File: config.mk
export PLATFORM = asap7
export DESIGN_NAME = hex_scan_ctrl
export DESIGN_NICKNAME = d
export VERILOG_FILES = /design/src/rtl/hex_pkg.sv /design/src/rtl/hexdd.sv /design/src/rtl/hex_scan_ctrl.sv
export SDC_FILE = /design/constraint.sdc
export NUM_CORES = 1
export LEC_CHECK = 0
export ABC_AREA = 1
export BUFFER_PORTS_ARGS = -buffer_cell BUFx3_ASAP7_75t_R
export CAP_MARGIN = 15
export CORE_MARGIN = 0.75
export CORE_UTILIZATION = 46
export CORNER = TC
export CTS_BUF_LIST = BUFx2_ASAP7_75t_R BUFx4_ASAP7_75t_R BUFx8_ASAP7_75t_R
export CTS_CLUSTER_SIZE = 16
export DETAILED_ROUTE_END_ITERATION = 7
export PLACE_DENSITY = 0.77
export SYNTH_ARGS = -nofsm -noshare
export SYNTH_HDL_FRONTEND = slang
export SYNTH_SLANG_ARGS = --single-unit
File: constraint.sdc
# times in ps, capacitances in fF
create_clock -name clk -period 560 [get_ports clk]
set_input_delay 28 -clock clk [delete_from_list [all_inputs] [get_ports clk]]
set_output_delay 28 -clock clk [all_outputs]
set_load 0.5 [all_outputs]
File: src/rtl/hex_pkg.sv
// ----------------------------------------------------------------------------
// hex_pkg
// Shared types and helpers for the multiplexed seven-segment display path.
//   seg_t        : one display's active-low segments, bit order gfedcba
//   SEG_OFF      : segment pattern with every segment dark
//   scan_state_t : sequencer states of hex_scan_ctrl
//   lzb_mask()   : leading-zero blanking mask (used when HEX_LZB_EN is defined)
// ----------------------------------------------------------------------------
package hex_pkg;

   typedef logic [6:0] seg_t;

   localparam seg_t SEG_OFF    = 7'h7F;
   localparam int   MAX_DIGITS = 8;

   typedef enum logic [1:0] {
      IDLE,
      SCAN,
      COMMIT
   } scan_state_t;

   // Marks every digit above the most significant nonzero nibble. Digit 0 is
   // never marked, so an all-zero value still shows a single "0".
   function automatic logic [MAX_DIGITS-1:0] lzb_mask(
      input logic [4*MAX_DIGITS-1:0] value,
      input int                      num_digits
   );
      logic seen;
      lzb_mask = '0;
      seen     = 1'b0;
      for (int d = MAX_DIGITS - 1; d >= 1; d--) begin
         if (d < num_digits) begin
            if (value[4*d +: 4] != 4'h0) seen = 1'b1;
            if (!seen) lzb_mask[d] = 1'b1;
         end
      end
   endfunction

endpackage

File: src/rtl/hexdd.sv
// ----------------------------------------------------------------------------
// hexdd
// Combinational nibble-to-seven-segment decoder, active-low, gfedcba.
//   nibble_i : hex digit 0..F
//   seg_o    : segment pattern (0 = segment lit)
// ----------------------------------------------------------------------------
module hexdd
   import hex_pkg::*;
(
   input  logic [3:0] nibble_i,
   output seg_t       seg_o
);

   always_comb begin
      // NOTE: every path assigns seg_o (default arm), so no latch is inferred.
      unique case (nibble_i)
         4'h0:    seg_o = 7'h40;
         4'h1:    seg_o = 7'h79;
         4'h2:    seg_o = 7'h24;
         4'h3:    seg_o = 7'h30;
         4'h4:    seg_o = 7'h19;
         4'h5:    seg_o = 7'h12;
         4'h6:    seg_o = 7'h02;
         4'h7:    seg_o = 7'h78;
         4'h8:    seg_o = 7'h00;
         4'h9:    seg_o = 7'h10;
         4'hA:    seg_o = 7'h08;
         4'hB:    seg_o = 7'h03;
         4'hC:    seg_o = 7'h46;
         4'hD:    seg_o = 7'h21;
         4'hE:    seg_o = 7'h06;
         default: seg_o = 7'h0E;
      endcase
   end

endmodule

File: src/rtl/hex_scan_ctrl.sv
// ----------------------------------------------------------------------------
// hex_scan_ctrl
// Accepts a packed hex value over valid/ready, walks its digits through one
// shared hexdd decoder (SLOT_CYC cycles per digit) into a staging buffer and
// then commits all digits to the display outputs in a single cycle.
//   clk, rst_n : clock, asynchronous active-low reset
//   value_i    : 4*NUM_DIGITS hex value, digit 0 = rightmost display
//   blank_i    : per-digit force-blank mask, sampled with value_i
//   valid_i    : request; accepted only while ready_o is high
//   ready_o    : controller idle
//   disp_o     : 7*NUM_DIGITS active-low segments, digit d at [7d+6:7d]
//   done_o     : one-cycle pulse in the cycle disp_o updates
// Build option: define HEX_LZB_EN to auto-blank leading zero digits.
// ----------------------------------------------------------------------------
module hex_scan_ctrl
   import hex_pkg::*;
#(
   parameter int NUM_DIGITS = 6,
   parameter int SLOT_CYC   = 4
) (
   input  logic                    clk,
   input  logic                    rst_n,
   input  logic [4*NUM_DIGITS-1:0] value_i,
   input  logic [NUM_DIGITS-1:0]   blank_i,
   input  logic                    valid_i,
   output logic                    ready_o,
   output logic [7*NUM_DIGITS-1:0] disp_o,
   output logic                    done_o
);

   localparam int CNT_W = $clog2(SLOT_CYC);
   localparam int IDX_W = (NUM_DIGITS > 1) ? $clog2(NUM_DIGITS) : 1;
   localparam logic [CNT_W-1:0] CNT_LAST = CNT_W'(SLOT_CYC - 1);
   localparam logic [IDX_W-1:0] IDX_LAST = IDX_W'(NUM_DIGITS - 1);

   scan_state_t                 state_q;
   logic [CNT_W-1:0]            cnt_q;
   logic [IDX_W-1:0]            idx_q;
   seg_t [NUM_DIGITS-1:0]       staging_q;
   seg_t [NUM_DIGITS-1:0]       disp_q;
   logic                        ready_q;
   logic                        done_q;

   logic [NUM_DIGITS-1:0][3:0]  nib_q;
   logic [NUM_DIGITS-1:0]       blank_q;
   logic [NUM_DIGITS-1:0]       blank_d;
   logic                        accept;
   seg_t                        dec_seg;

   assign accept = valid_i & ready_q;

`ifdef HEX_LZB_EN
   logic [MAX_DIGITS-1:0] lz_full;
   always_comb begin
      lz_full = lzb_mask((4*MAX_DIGITS)'(value_i), NUM_DIGITS);
      blank_d = blank_i | lz_full[NUM_DIGITS-1:0];
   end
`else
   assign blank_d = blank_i;
`endif

   // NOTE: the shadow copy has no reset; it is always written at accept
   // before SCAN reads it, so resetting it would only add enable logic.
   always_ff @(posedge clk) begin
      if (accept) begin
         nib_q   <= value_i;
         blank_q <= blank_d;
      end
   end

   hexdd u_hexdd (
      .nibble_i (nib_q[idx_q]),
      .seg_o    (dec_seg)
   );

   // NOTE: all state updates use <= so every register samples pre-edge values.
   always_ff @(posedge clk or negedge rst_n) begin
      if (!rst_n) begin
         state_q   <= IDLE;
         cnt_q     <= '0;
         idx_q     <= '0;
         staging_q <= '1;
         disp_q    <= '1;
         ready_q   <= 1'b1;
         done_q    <= 1'b0;
      end else begin
         done_q <= 1'b0;
         unique case (state_q)
            IDLE: begin
               if (accept) begin
                  cnt_q   <= '0;
                  idx_q   <= '0;
                  ready_q <= 1'b0;
                  state_q <= SCAN;
               end
            end
            SCAN: begin
               if (cnt_q == CNT_LAST) begin
                  staging_q[idx_q] <= blank_q[idx_q] ? SEG_OFF : dec_seg;
                  cnt_q            <= '0;
                  // Index parks on the last digit rather than wrapping.
                  if (idx_q == IDX_LAST) state_q <= COMMIT;
                  else                   idx_q   <= idx_q + 1'b1;
               end else begin
                  cnt_q <= cnt_q + 1'b1;
               end
            end
            COMMIT: begin
               disp_q  <= staging_q;
               done_q  <= 1'b1;
               ready_q <= 1'b1;
               state_q <= IDLE;
            end
            default: state_q <= IDLE;
         endcase
      end
   end

   assign ready_o = ready_q;
   assign done_o  = done_q;
   assign disp_o  = disp_q;

endmodule

==> flow_metrics.py, run 1 <==
metrics = {
    "run_status": {
        "run_status": "finished, final reports clean",
    },
    "cells_and_area": {
        "layout_common_cells": "113 x NOR2x1, 94 x INVx1, 93 x DFFASRHQNx1, 93 x TIEHIx1, 82 x AO21x1",
        "finalNetCount": 886,
        "fill_cells": 920,
        "layout_commonest_cell": "NOR2x1",
        "drive_gt1_frac": 0.260,
        "antennaDiodeCount": 0,
        "area_delta_synth_final_pct": 24.8,
        "final_core_util": 0.583,
    },
    "timing": {
        "fin_crit_ps": 433,
        "post-route-period-util": 0.774,
        "fin_tns_setup_ps": 0,
        "tightest_slew_ps": 249,
        "fmax_ghz": 2.31,
        "setup_viol": 0,
        "slew_violations": 0,
        "max_slew_margin": 0.222,
        "skew_ps": 4.72,
        "hold_viol_final": 0,
        "rsz0062_at_grt": "false",
    },
    "drt": {
        "initialDrtViolationCount": 130,
        "drt-pass1-iter-count": 3,
        "wl_per_cell_um": 1.50,
        "num_vias": 5667,
        "drtAntennaViolNets": 0,
        "vias_per_cell": 5.87,
        "drc_errors": 0,
        "drt-total-wl_um": 1450,
    },
    "die": {
        "dieArea_sq_um": 230,
        "start_util": 0.467,
        "die_w_um": 15.2,
        "coreArea_sq_um": 184,
        "rows": 50,
        "chipHeight_um": 15.2,
        "io_pins": 77,
    },
    "setup_path": {
        "setup.worst_path.start_class": "register",
        "required_ps": 617,
        "path_max_fanout": 12,
        "timing_worst_setup_path_type": "register to register",
        "cp.arrival_ps": 491,
        "end_kind": "register",
        "reg2reg_setup_slack_ps": 127,
    },
    "global_routing": {
        "grt_pass1_vias": 5168,
        "grt_max_degree": 69,
        "grtUsageTotal": 0.0795,
        "grt_pass1_wl_um": 2360,
        "grt_overflow": 0,
    },
    "synthesis": {
        "synthDominantCellAreaShare": 0.411,
        "yosysWarningCount": 1,
        "syn_area_sq_um": 85.8,
        "syn_area_per_cell_sq_um": 0.141,
        "synth_cells": 610,
        "synth_top_cells_by_area": "DFFASRHQNx1 41%, NOR2x1 12%, DFFHQNx1 10%, AO21x1 8.4%, AOI21x1 7.1%",
        "synth_seq_area_share": 0.513,
        "synth_seq_cells": 123,
        "synth_area_leader_cell": "DFFASRHQNx1",
        "ys_types": 24,
    },
    "clock_network": {
        "cts_max_path_buffers": 2,
        "numCtsBuffers": 17,
        "cts_num_sinks": 123,
        "clkTransAtPathRegs_ps": 15,
        "cts_setup_buffers": 0,
        "cts_tree": "built",
        "clock-root-buffer": "BUFx4",
        "h-tree-depth": 4,
        "insertion_delay_ps": 77,
    },
    "power": {
        "internal_power_uw": 897,
        "ir_drop_mv": 4.67,
        "power_frac_seq": 0.351,
        "p_sw_uw": 644,
        "p_leak_nw": 75.7,
        "switching_share": 0.418,
        "power_frac_comb": 0.499,
        "p_clk_frac": 0.151,
        "power.density_nw_per_um2": 14400,
    },
    "hold_path": {
        "worstHoldPathType": "input pin to register",
    },
    "place": {
        "gp_congestion": 0.527,
        "portBuffers": 76,
        "dp_hpwl_um": 952,
    },
    "job": {
        "cap_violations": 0,
    },
}
## state kept, by name (all words and copies together) (netlist names)
register   cells
blank_q        6
cnt_q          2
nib_q         24
disp_o        42
ready_o        1
state_q        2
idx_q          3
staging_q     42
done_o         1
## power groups by stage
| stage | Sequential, mW | Clock, mW | Combinational [mW] |
|---|---|---|---|
| floorplan | 0.525 | 0 | 0.664 |
| global placement | 0.547 | 0 | 0.755 |
| detailed placement | 0.547 | 0 | 0.760 |
| CTS | 0.541 | 0.236 | 0.771 |
| global route | 0.549 | 0.245 | 0.812 |
| finish | 0.540 | 0.233 | 0.769 |
## critical path: stages (launching register included)
cell and delay, ps:
DFFASRHQNx1 129, BUFx3 52, NAND2x1 12, AND3x1 20, AOI21x1 52, INVx2 39
OAI21x1 23, NOR2x1 24, NOR2x2 27, OAI21x1 15, NAND2x1 16
## cells in the mapped netlist, drive strengths merged
cell type  instances
NOR2             119
AND3              15
TIEHI              1
OR4                2
OAI21             26
DFFHQN            30
NAND3              1
OA211              1
AO21              82
NAND2             35
DFFASRHQN         93
AND2              16
OA21               6
OR3                4
AOI21             52
BUF               26
INV              101
## stage by stage
step                hold slack, ps  cell area (sq um)  total power, mW  cells  worst slack (ps)
floorplan                     1.33               89.9             1.19    702               232
global placement              51.4               97.0             1.30    855               136
detailed placement            51.6               97.0             1.31    855               128
CTS                          0.598                106             1.55    954               128
global route                0.0772                107             1.61    965               111
finish                        4.61                107             1.54    965               127
## kinds of logic (layout without fill, tap and decap cells)
| group | count (synthesis) | in the layout | synth area share |
|---|---|---|---|
| compound gates | 167 | 167 | 0.198 |
| simple gates | 192 | 192 | 0.201 |
| other cells | 1 | 93 | 0.000510 |
| buf+inv | 127 | 290 | 0.0878 |
| flops | 123 | 123 | 0.513 |
## repair_timing
item                                   in CTS  in global routing
endpoints found under the hold margin      33                 11
hold buffers                               68                 11
gates resized for setup                     0                  0
## cell type report
class                           count  area [sq um]  share of cell area
Clock buffer                       21          3.60              0.0336
Tap cell                          100          2.92              0.0272
Clock inverter                     10         0.802             0.00749
Timing Repair Buffer              158          12.7               0.119
Multi-Input combinational cell    359          34.2               0.320
Tie cell                           93          4.07              0.0380
Sequential cell                   123          44.0               0.411
Inverter                          101          4.75              0.0444
## path summary, 6_finish.rpt
check                             start  depth (start not counted)             to
max                            idx_q[0]                         10  staging_q[10]
min                          value_i[5]                          4       nib_q[5]
max reg2reg                    idx_q[0]                         10  staging_q[10]
min reg2reg                staging_q[1]                          2      disp_o[1]
max in group asynchronous         rst_n                          3        ready_o
min in group asynchronous         rst_n                          2         done_o
## layer usage
metal | up-vias | wire (um) | track usage
M4 | 46 | 119 | 0.0281
M2 | 3066 | 560 | 0.179
M6 | 0 | 0 | 0
M1 | 2297 | - | -
M3 | 258 | 736 | 0.158
M7 | - | 0 | 0
M5 | 0 | 34 | 0.0258
Note: power is estimated with default switching activity, not from simulation.
==> inputs of run 2 (changes only) <==
--- a/config.mk
+++ b/config.mk
@@ -5,7 +5,7 @@
 export SDC_FILE = /design/constraint.sdc
 export NUM_CORES = 1
 export LEC_CHECK = 0
-export ABC_AREA = 1
+export ABC_AREA = 0
 export BUFFER_PORTS_ARGS = -buffer_cell BUFx3_ASAP7_75t_R
 export CAP_MARGIN = 15
 export CORE_MARGIN = 0.75
==> constraint.sdc (replaced) <==
# times in ps, capacitances in fF
create_clock -name clk -period 450 [get_ports clk]
set_input_delay 22.5 -clock clk [delete_from_list [all_inputs] [get_ports clk]]
set_output_delay 22.5 -clock clk [all_outputs]
set_load 0.5 [all_outputs]
==> flow_metrics.py, run 2 <==
metrics = {
    "clock_network": {
        "cts_max_path_buffers": 2,
        "cts_tree": "built",
        "clkTransAtPathRegs_ps": 15,
        "h-tree-depth": 4,
        "cts_repair_resize_count": 0,
        "numCtsBuffers": 17,
        "clock-root-buffer": "BUFx4",
        "cts_num_sinks": 123,
        "insertion_delay_ps": 78,
        "cts_setup_buffers": 0,
    },
    "job": {
        "cap_violations": 0,
    },
    "hold_path": {
        "worstHoldPathType": "input pin to async pin",
    },
    "setup_path": {
        "cp_cell_sequence": "AND2x2 > OA211x2 > AOI221x1 > AND2x2 > AO32x1 > OA31x2",
        "cp.arrival_ps": 429,
        "rr_endpoint": "staging_q[15]",
        "end_kind": "register",
        "critPathSlowestCell": "DFFASRHQNx1",
        "reg2reg_setup_slack_ps": 78,
        "cp-startpoint": "idx_q[0]",
        "cpMostUsedCell": "AND2x2",
        "path_max_fanout": 11,
        "setup.worst_path.start_class": "register",
        "ff2ff_path_depth": 6,
        "timing_worst_setup_path_type": "register to register",
        "slowest_delay_ps": 97,
        "required_ps": 508,
        "r2r-start": "idx_q[0]",
    },
    "power": {
        "internal_power_mw": 1.00,
        "switching_share": 0.352,
        "p_sw_uw": 544,
        "ir_drop_mv": 4.02,
        "power.density_nw_per_um2": 14400,
        "power_frac_seq": 0.384,
        "p_clk_frac": 0.185,
        "power_frac_comb": 0.431,
        "p_leak_nw": 84.1,
    },
    "timing": {
        "skew_ps": 4.68,
        "max_slew_margin": 0.511,
        "fin_tns_setup_ps": 0,
        "hold_viol_final": 0,
        "setup_viol": 0,
        "fin_crit_ps": 372,
        "slew_violations": 0,
        "post-route-period-util": 0.826,
        "rsz0062_at_grt": "false",
        "fmax_ghz": 2.69,
        "tightest_slew_ps": 157,
    },
    "place": {
        "placed_area_sq_um": 96.2,
        "dp_hpwl_um": 1070,
        "gp_congestion": 0.566,
        "portBuffers": 76,
    },
    "synthesis": {
        "synthArstFlopShare": 0.756,
        "yosysWarningCount": 1,
        "synth.most_common_cell": "NAND2x1",
        "synth_area_leader_cell": "DFFASRHQNx1",
        "ys.flop_type": "DFFASRHQNx1",
        "synth_xor_area_frac": 0.00188,
        "synth_cells": 574,
        "synth_top_cells_by_area": "DFFASRHQNx1 41%, DFFHQNx1 10%, NAND2x1 9.8%, OA21x2 9.5%, AO21x1 4.4%",
        "ys_top_cells_by_count": "95 x NAND2x1, 93 x DFFASRHQNx1, 79 x OA21x2, 68 x INVx1, 43 x AO21x1",
        "synth_seq_cells": 123,
        "ys_types": 36,
        "syn_area_sq_um": 85.2,
        "synth_simple_gate_area_frac": 0.192,
        "syn_area_per_cell_sq_um": 0.148,
        "synth_fa_ha_area_frac": 0.00154,
        "synthDominantCellAreaShare": 0.414,
        "synth_comb_area_leader": "compound AO/OA/AOI/OAI gates",
        "synth_compound_area_frac": 0.212,
        "synth_seq_area_share": 0.517,
    },
    "drt": {
        "initialDrtViolationCount": 191,
        "dr_wl_m4_um": 134,
        "drc_errors": 0,
        "drt-pass1-iter-count": 4,
        "m2Wirelength_um": 605,
        "vias_per_cell": 6.43,
        "routed.top_layer": "M5",
        "drtAntennaViolNets": 0,
        "m3_length_um": 851,
        "drt-total-wl_um": 1630,
        "num_vias": 6019,
        "wl_per_cell_um": 1.74,
    },
    "cells_and_area": {
        "fill_cells": 866,
        "finalNetCount": 857,
        "drive_gt1_frac": 0.404,
        "final_core_util": 0.586,
        "fin_area_sq_um": 107,
        "antennaDiodeCount": 0,
        "layout_commonest_cell": "BUFx2",
        "layout_common_cells": "96 x BUFx2, 95 x NAND2x1, 93 x DFFASRHQNx1, 93 x TIEHIx1, 80 x BUFx3",
        "area_delta_synth_final_pct": 25.9,
    },
    "global_routing": {
        "grt_overflow": 0,
        "grtUsageTotal": 0.0907,
        "grt_max_degree": 56,
        "grt_pass1_wl_um": 2680,
        "grt_pass1_vias": 5660,
    },
    "die": {
        "io_pins": 77,
        "start_util": 0.465,
        "dieArea_sq_um": 228,
        "rows": 50,
        "die_w_um": 15.1,
        "chipHeight_um": 15.1,
        "coreArea_sq_um": 183,
    },
    "run_status": {
        "run_status": "finished, final reports clean",
    },
}
==> run 2: changes by cell type in the layout (fill, tap and decap cells not counted), sizes merged, moves of 8 or more <==
cell / before / now
AO21: 82 / 44
OR2: 0 / 8
OA31: 0 / 12
OA21: 6 / 79
OAI21: 26 / 2
AOI21: 52 / 0
OR3: 4 / 13
INV: 111 / 76
BUF: 179 / 200
NOR2: 119 / 26
NAND2: 35 / 95
==> run 2: metrics by stage <==
| stage | worst slack, ps | std cells | power (mW) | hold slack, ps |
|---|---|---|---|---|
| after CTS | 81.6 | 936 | 1.54 | 3.39 |
| after global routing | 70.1 | 936 | 1.60 | 3.12 |
| after floorplan | 135 | 666 | 1.14 | -4.17 |
| after detailed placement | 85.6 | 812 | 1.23 | 46.2 |
| after global placement | 97.5 | 812 | 1.21 | 46.0 |
| final | 78.3 | 936 | 1.55 | 2.67 |
==> run 2: layer usage <==
metal	vias to the layer above	track usage
M7	-	0
M6	0	0
M1	2291	-
M5	0	0.0228
M2	3330	0.202
M3	349	0.189
M4	49	0.0285
==> run 2: final cells by class <==
class	count	area [sq um]	area share
clock buffers	24	3.82	0.0356
clock inverters	7	0.481	0.00449
inverters	69	3.06	0.0286
multi-input cells	344	34.7	0.323
flip-flops and latches	123	44.0	0.410
well taps	100	2.92	0.0272
tie cells	93	4.07	0.0379
repair buffers	176	14.2	0.133
==> run 2: worst max-delay path by stage <==
stage,cells after the start,to
after floorplan,8,staging_q[36]
after global placement,6,staging_q[15]
after detailed placement,6,staging_q[15]
after CTS,6,staging_q[15]
after global routing,6,staging_q[15]
final,6,staging_q[15]
==> run 2: cell families (layout without fill, tap and decap cells) <==
family	count (synthesis)	count (layout)
adders and majority gates	1	1
and+or+nand+nor	182	182
xor gates and xnor gates	1	1
buffers and inverters	106	276
DFF	123	123
AOI/OAI and AO/OA	160	160
other	1	93
==> run 2: power groups by stage <==
stage          registers (mW)  logic [mW]  clock network [mW]
6_report                0.594       0.666               0.286
3_3_place_gp            0.600       0.611                   0
4_1_cts                 0.594       0.661               0.287
5_1_grt                 0.602       0.696               0.299
2_1_floorplan           0.579       0.557                   0
3_5_place_dp            0.601       0.625                   0
==> run 2: worst max-delay path, delay by kind of cell, from the launching register on <==
family / cells / cell delay, ps
DFF: 1 / 97
AOI/OAI and AO/OA: 4 / 175
and+or+nand+nor: 2 / 78
==> run 2: repair_timing <==
item / in CTS / in global routing
endpoints found under the setup margin: 0 / 0
endpoints found under the hold margin: 69 / 0
hold buffers: 93 / 0
==> inputs of run 3 (changes only) <==
==> constraint.sdc (replaced) <==
# times in ps, capacitances in fF
create_clock -name clk -period 370 [get_ports clk]
set_input_delay 18.5 -clock clk [delete_from_list [all_inputs] [get_ports clk]]
set_output_delay 18.5 -clock clk [all_outputs]
set_load 0.5 [all_outputs]
==> flow_metrics.py, run 3 (synthesized netlist as in run 2, its figures left out) <==
metrics = {
    "drt": {
        "m3_length_um": 830,
        "m2Wirelength_um": 580,
        "initialDrtViolationCount": 118,
        "drt-total-wl_um": 1580,
        "drtAntennaViolNets": 0,
        "num_vias": 5973,
        "vias_per_cell": 6.34,
        "dr_wl_m4_um": 128,
        "drt-pass1-iter-count": 4,
        "drc_errors": 0,
        "wl_per_cell_um": 1.68,
    },
    "global_routing": {
        "m4_usage": 0.0271,
        "grtUsageTotal": 0.0885,
        "m2_usage": 0.190,
        "m3_usage": 0.187,
        "busiest_layer": "M2",
        "grt_pass1_wl_um": 2630,
        "grt_overflow": 0,
        "grt_pass1_vias": 5658,
        "grt_max_degree": 86,
    },
    "die": {
        "chipHeight_um": 15.1,
        "start_util": 0.465,
        "dieArea_sq_um": 228,
        "die_w_um": 15.1,
        "coreArea_sq_um": 183,
        "io_pins": 77,
        "rows": 50,
    },
    "place": {
        "place_inst": 815,
        "portBuffers": 76,
        "gp_congestion": 0.546,
        "dp_hpwl_um": 1050,
    },
    "hold_path": {
        "hold_path_depth": 4,
        "worstHoldPathType": "input pin to register",
    },
    "cells_and_area": {
        "finalNetCount": 862,
        "area_delta_synth_final_pct": 26.2,
        "layout_common_cells": "95 x NAND2x1, 95 x BUFx2, 93 x DFFASRHQNx1, 93 x TIEHIx1, 82 x BUFx3",
        "drive_gt1_frac": 0.404,
        "fill_cells": 835,
        "antennaDiodeCount": 0,
        "fin_cells": 942,
    },
    "clock_network": {
        "numCtsBuffers": 17,
        "cts-hold-fix-buffers": 95,
        "insertion_delay_ps": 78,
        "cts_max_path_buffers": 2,
        "cts_repair_resize_count": 0,
        "cts_setup_buffers": 0,
        "h-tree-depth": 4,
        "cts_tree": "built",
        "clock-root-buffer": "BUFx4",
        "clkTransAtPathRegs_ps": 15,
        "cts_num_sinks": 123,
    },
    "job": {
        "cap_violations": 0,
    },
    "setup_path": {
        "timing_worst_setup_path_type": "register to register",
        "ff2ff_path_depth": 7,
        "slowest_delay_ps": 81,
        "critPathSlowestCell": "DFFASRHQNx1",
        "cp_cell_sequence": "BUFx3 > NOR2x1 > AO21x1 > AOI221x1 > AND2x2 > AO32x1 > OA31x2",
        "cp.arrival_ps": 410,
        "path_max_fanout": 10,
        "required_ps": 427,
        "end_kind": "register",
        "setup.worst_path.start_class": "register",
    },
    "timing": {
        "skew_ps": 4.70,
        "holdWs_ps": 4.81,
        "slew_violations": 0,
        "fin_crit_ps": 353,
        "post-route-period-util": 0.953,
        "max_slew_margin": 0.334,
        "tightest_slew_ps": 213,
        "fmax_ghz": 2.84,
        "rsz0062_at_grt": "false",
        "hold_viol_final": 0,
        "setup_viol": 0,
        "fin_tns_setup_ps": 0,
    },
    "run_status": {
        "run_status": "finished, final reports clean",
    },
    "power": {
        "p_leak_nw": 84.3,
        "power.density_nw_per_um2": 17300,
        "total_power_mw": 1.86,
        "ir_drop_mv": 4.99,
    },
}
[run 3: critical path, delay by kind of cell, from the launching register on]
| kind | cells | cell delay, ps |
|---|---|---|
| buffers and inverters | 1 | 39 |
| AO/OA/AOI/OAI | 4 | 161 |
| AND/OR/NAND/NOR | 2 | 50 |
| flip-flops | 1 | 81 |
[run 3: final cells by class]
type / count / area, sq um / area share
Tie cell: 93 / 4.07 / 0.0378
Sequential cell: 123 / 44.0 / 0.409
Inverter: 69 / 3.06 / 0.0285
Multi-Input combinational cell: 344 / 34.7 / 0.323
Timing Repair Buffer: 181 / 14.7 / 0.137
Clock buffer: 19 / 3.25 / 0.0302
Clock inverter: 13 / 0.787 / 0.00732
Tap cell: 100 / 2.92 / 0.0271
[run 3: metal layers]
| layer | share of wire | vias to the layer above |
|---|---|---|
| M7 | 0 | - |
| M6 | 0 | 0 |
| M5 | 0.025 | 0 |
| M4 | 0.081 | 49 |
| M3 | 0.53 | 351 |
| M2 | 0.37 | 3271 |
| M1 | - | 2302 |
[run 3: worst paths after layout]
| path | to | slack (ps) | from |
|---|---|---|---|
| worst max-delay path | staging_q[29] | 17 | idx_q[0] |
| worst max register to register | staging_q[29] | 17 | idx_q[0] |
| min in group asynchronous | done_o | 13 | rst_n |
| worst min register to register | nib_q[9] | 65 | nib_q[9] |
| max in group asynchronous | disp_o[23] | 261 | rst_n |
| worst min-delay path | ready_o | 5 | valid_i |
[run 3: report_power, final]
group / switching [mW] / total (mW) / internal [mW] / leakage, nW
registers: 0.115 / 0.715 / 0.599 / 21.6
clock network: 0.150 / 0.328 / 0.178 / 5.13
logic: 0.391 / 0.817 / 0.426 / 57.6
[run 3: per-stage QoR]
stage	worst slack [ps]	area [sq um]	util
floorplan	55.4	89.2	-
global placement	29.9	96.5	0.528
detailed placement	24.0	96.5	0.528
CTS	19.4	107	0.587
global route	4.32	107	0.587
finish	17.4	107	0.587
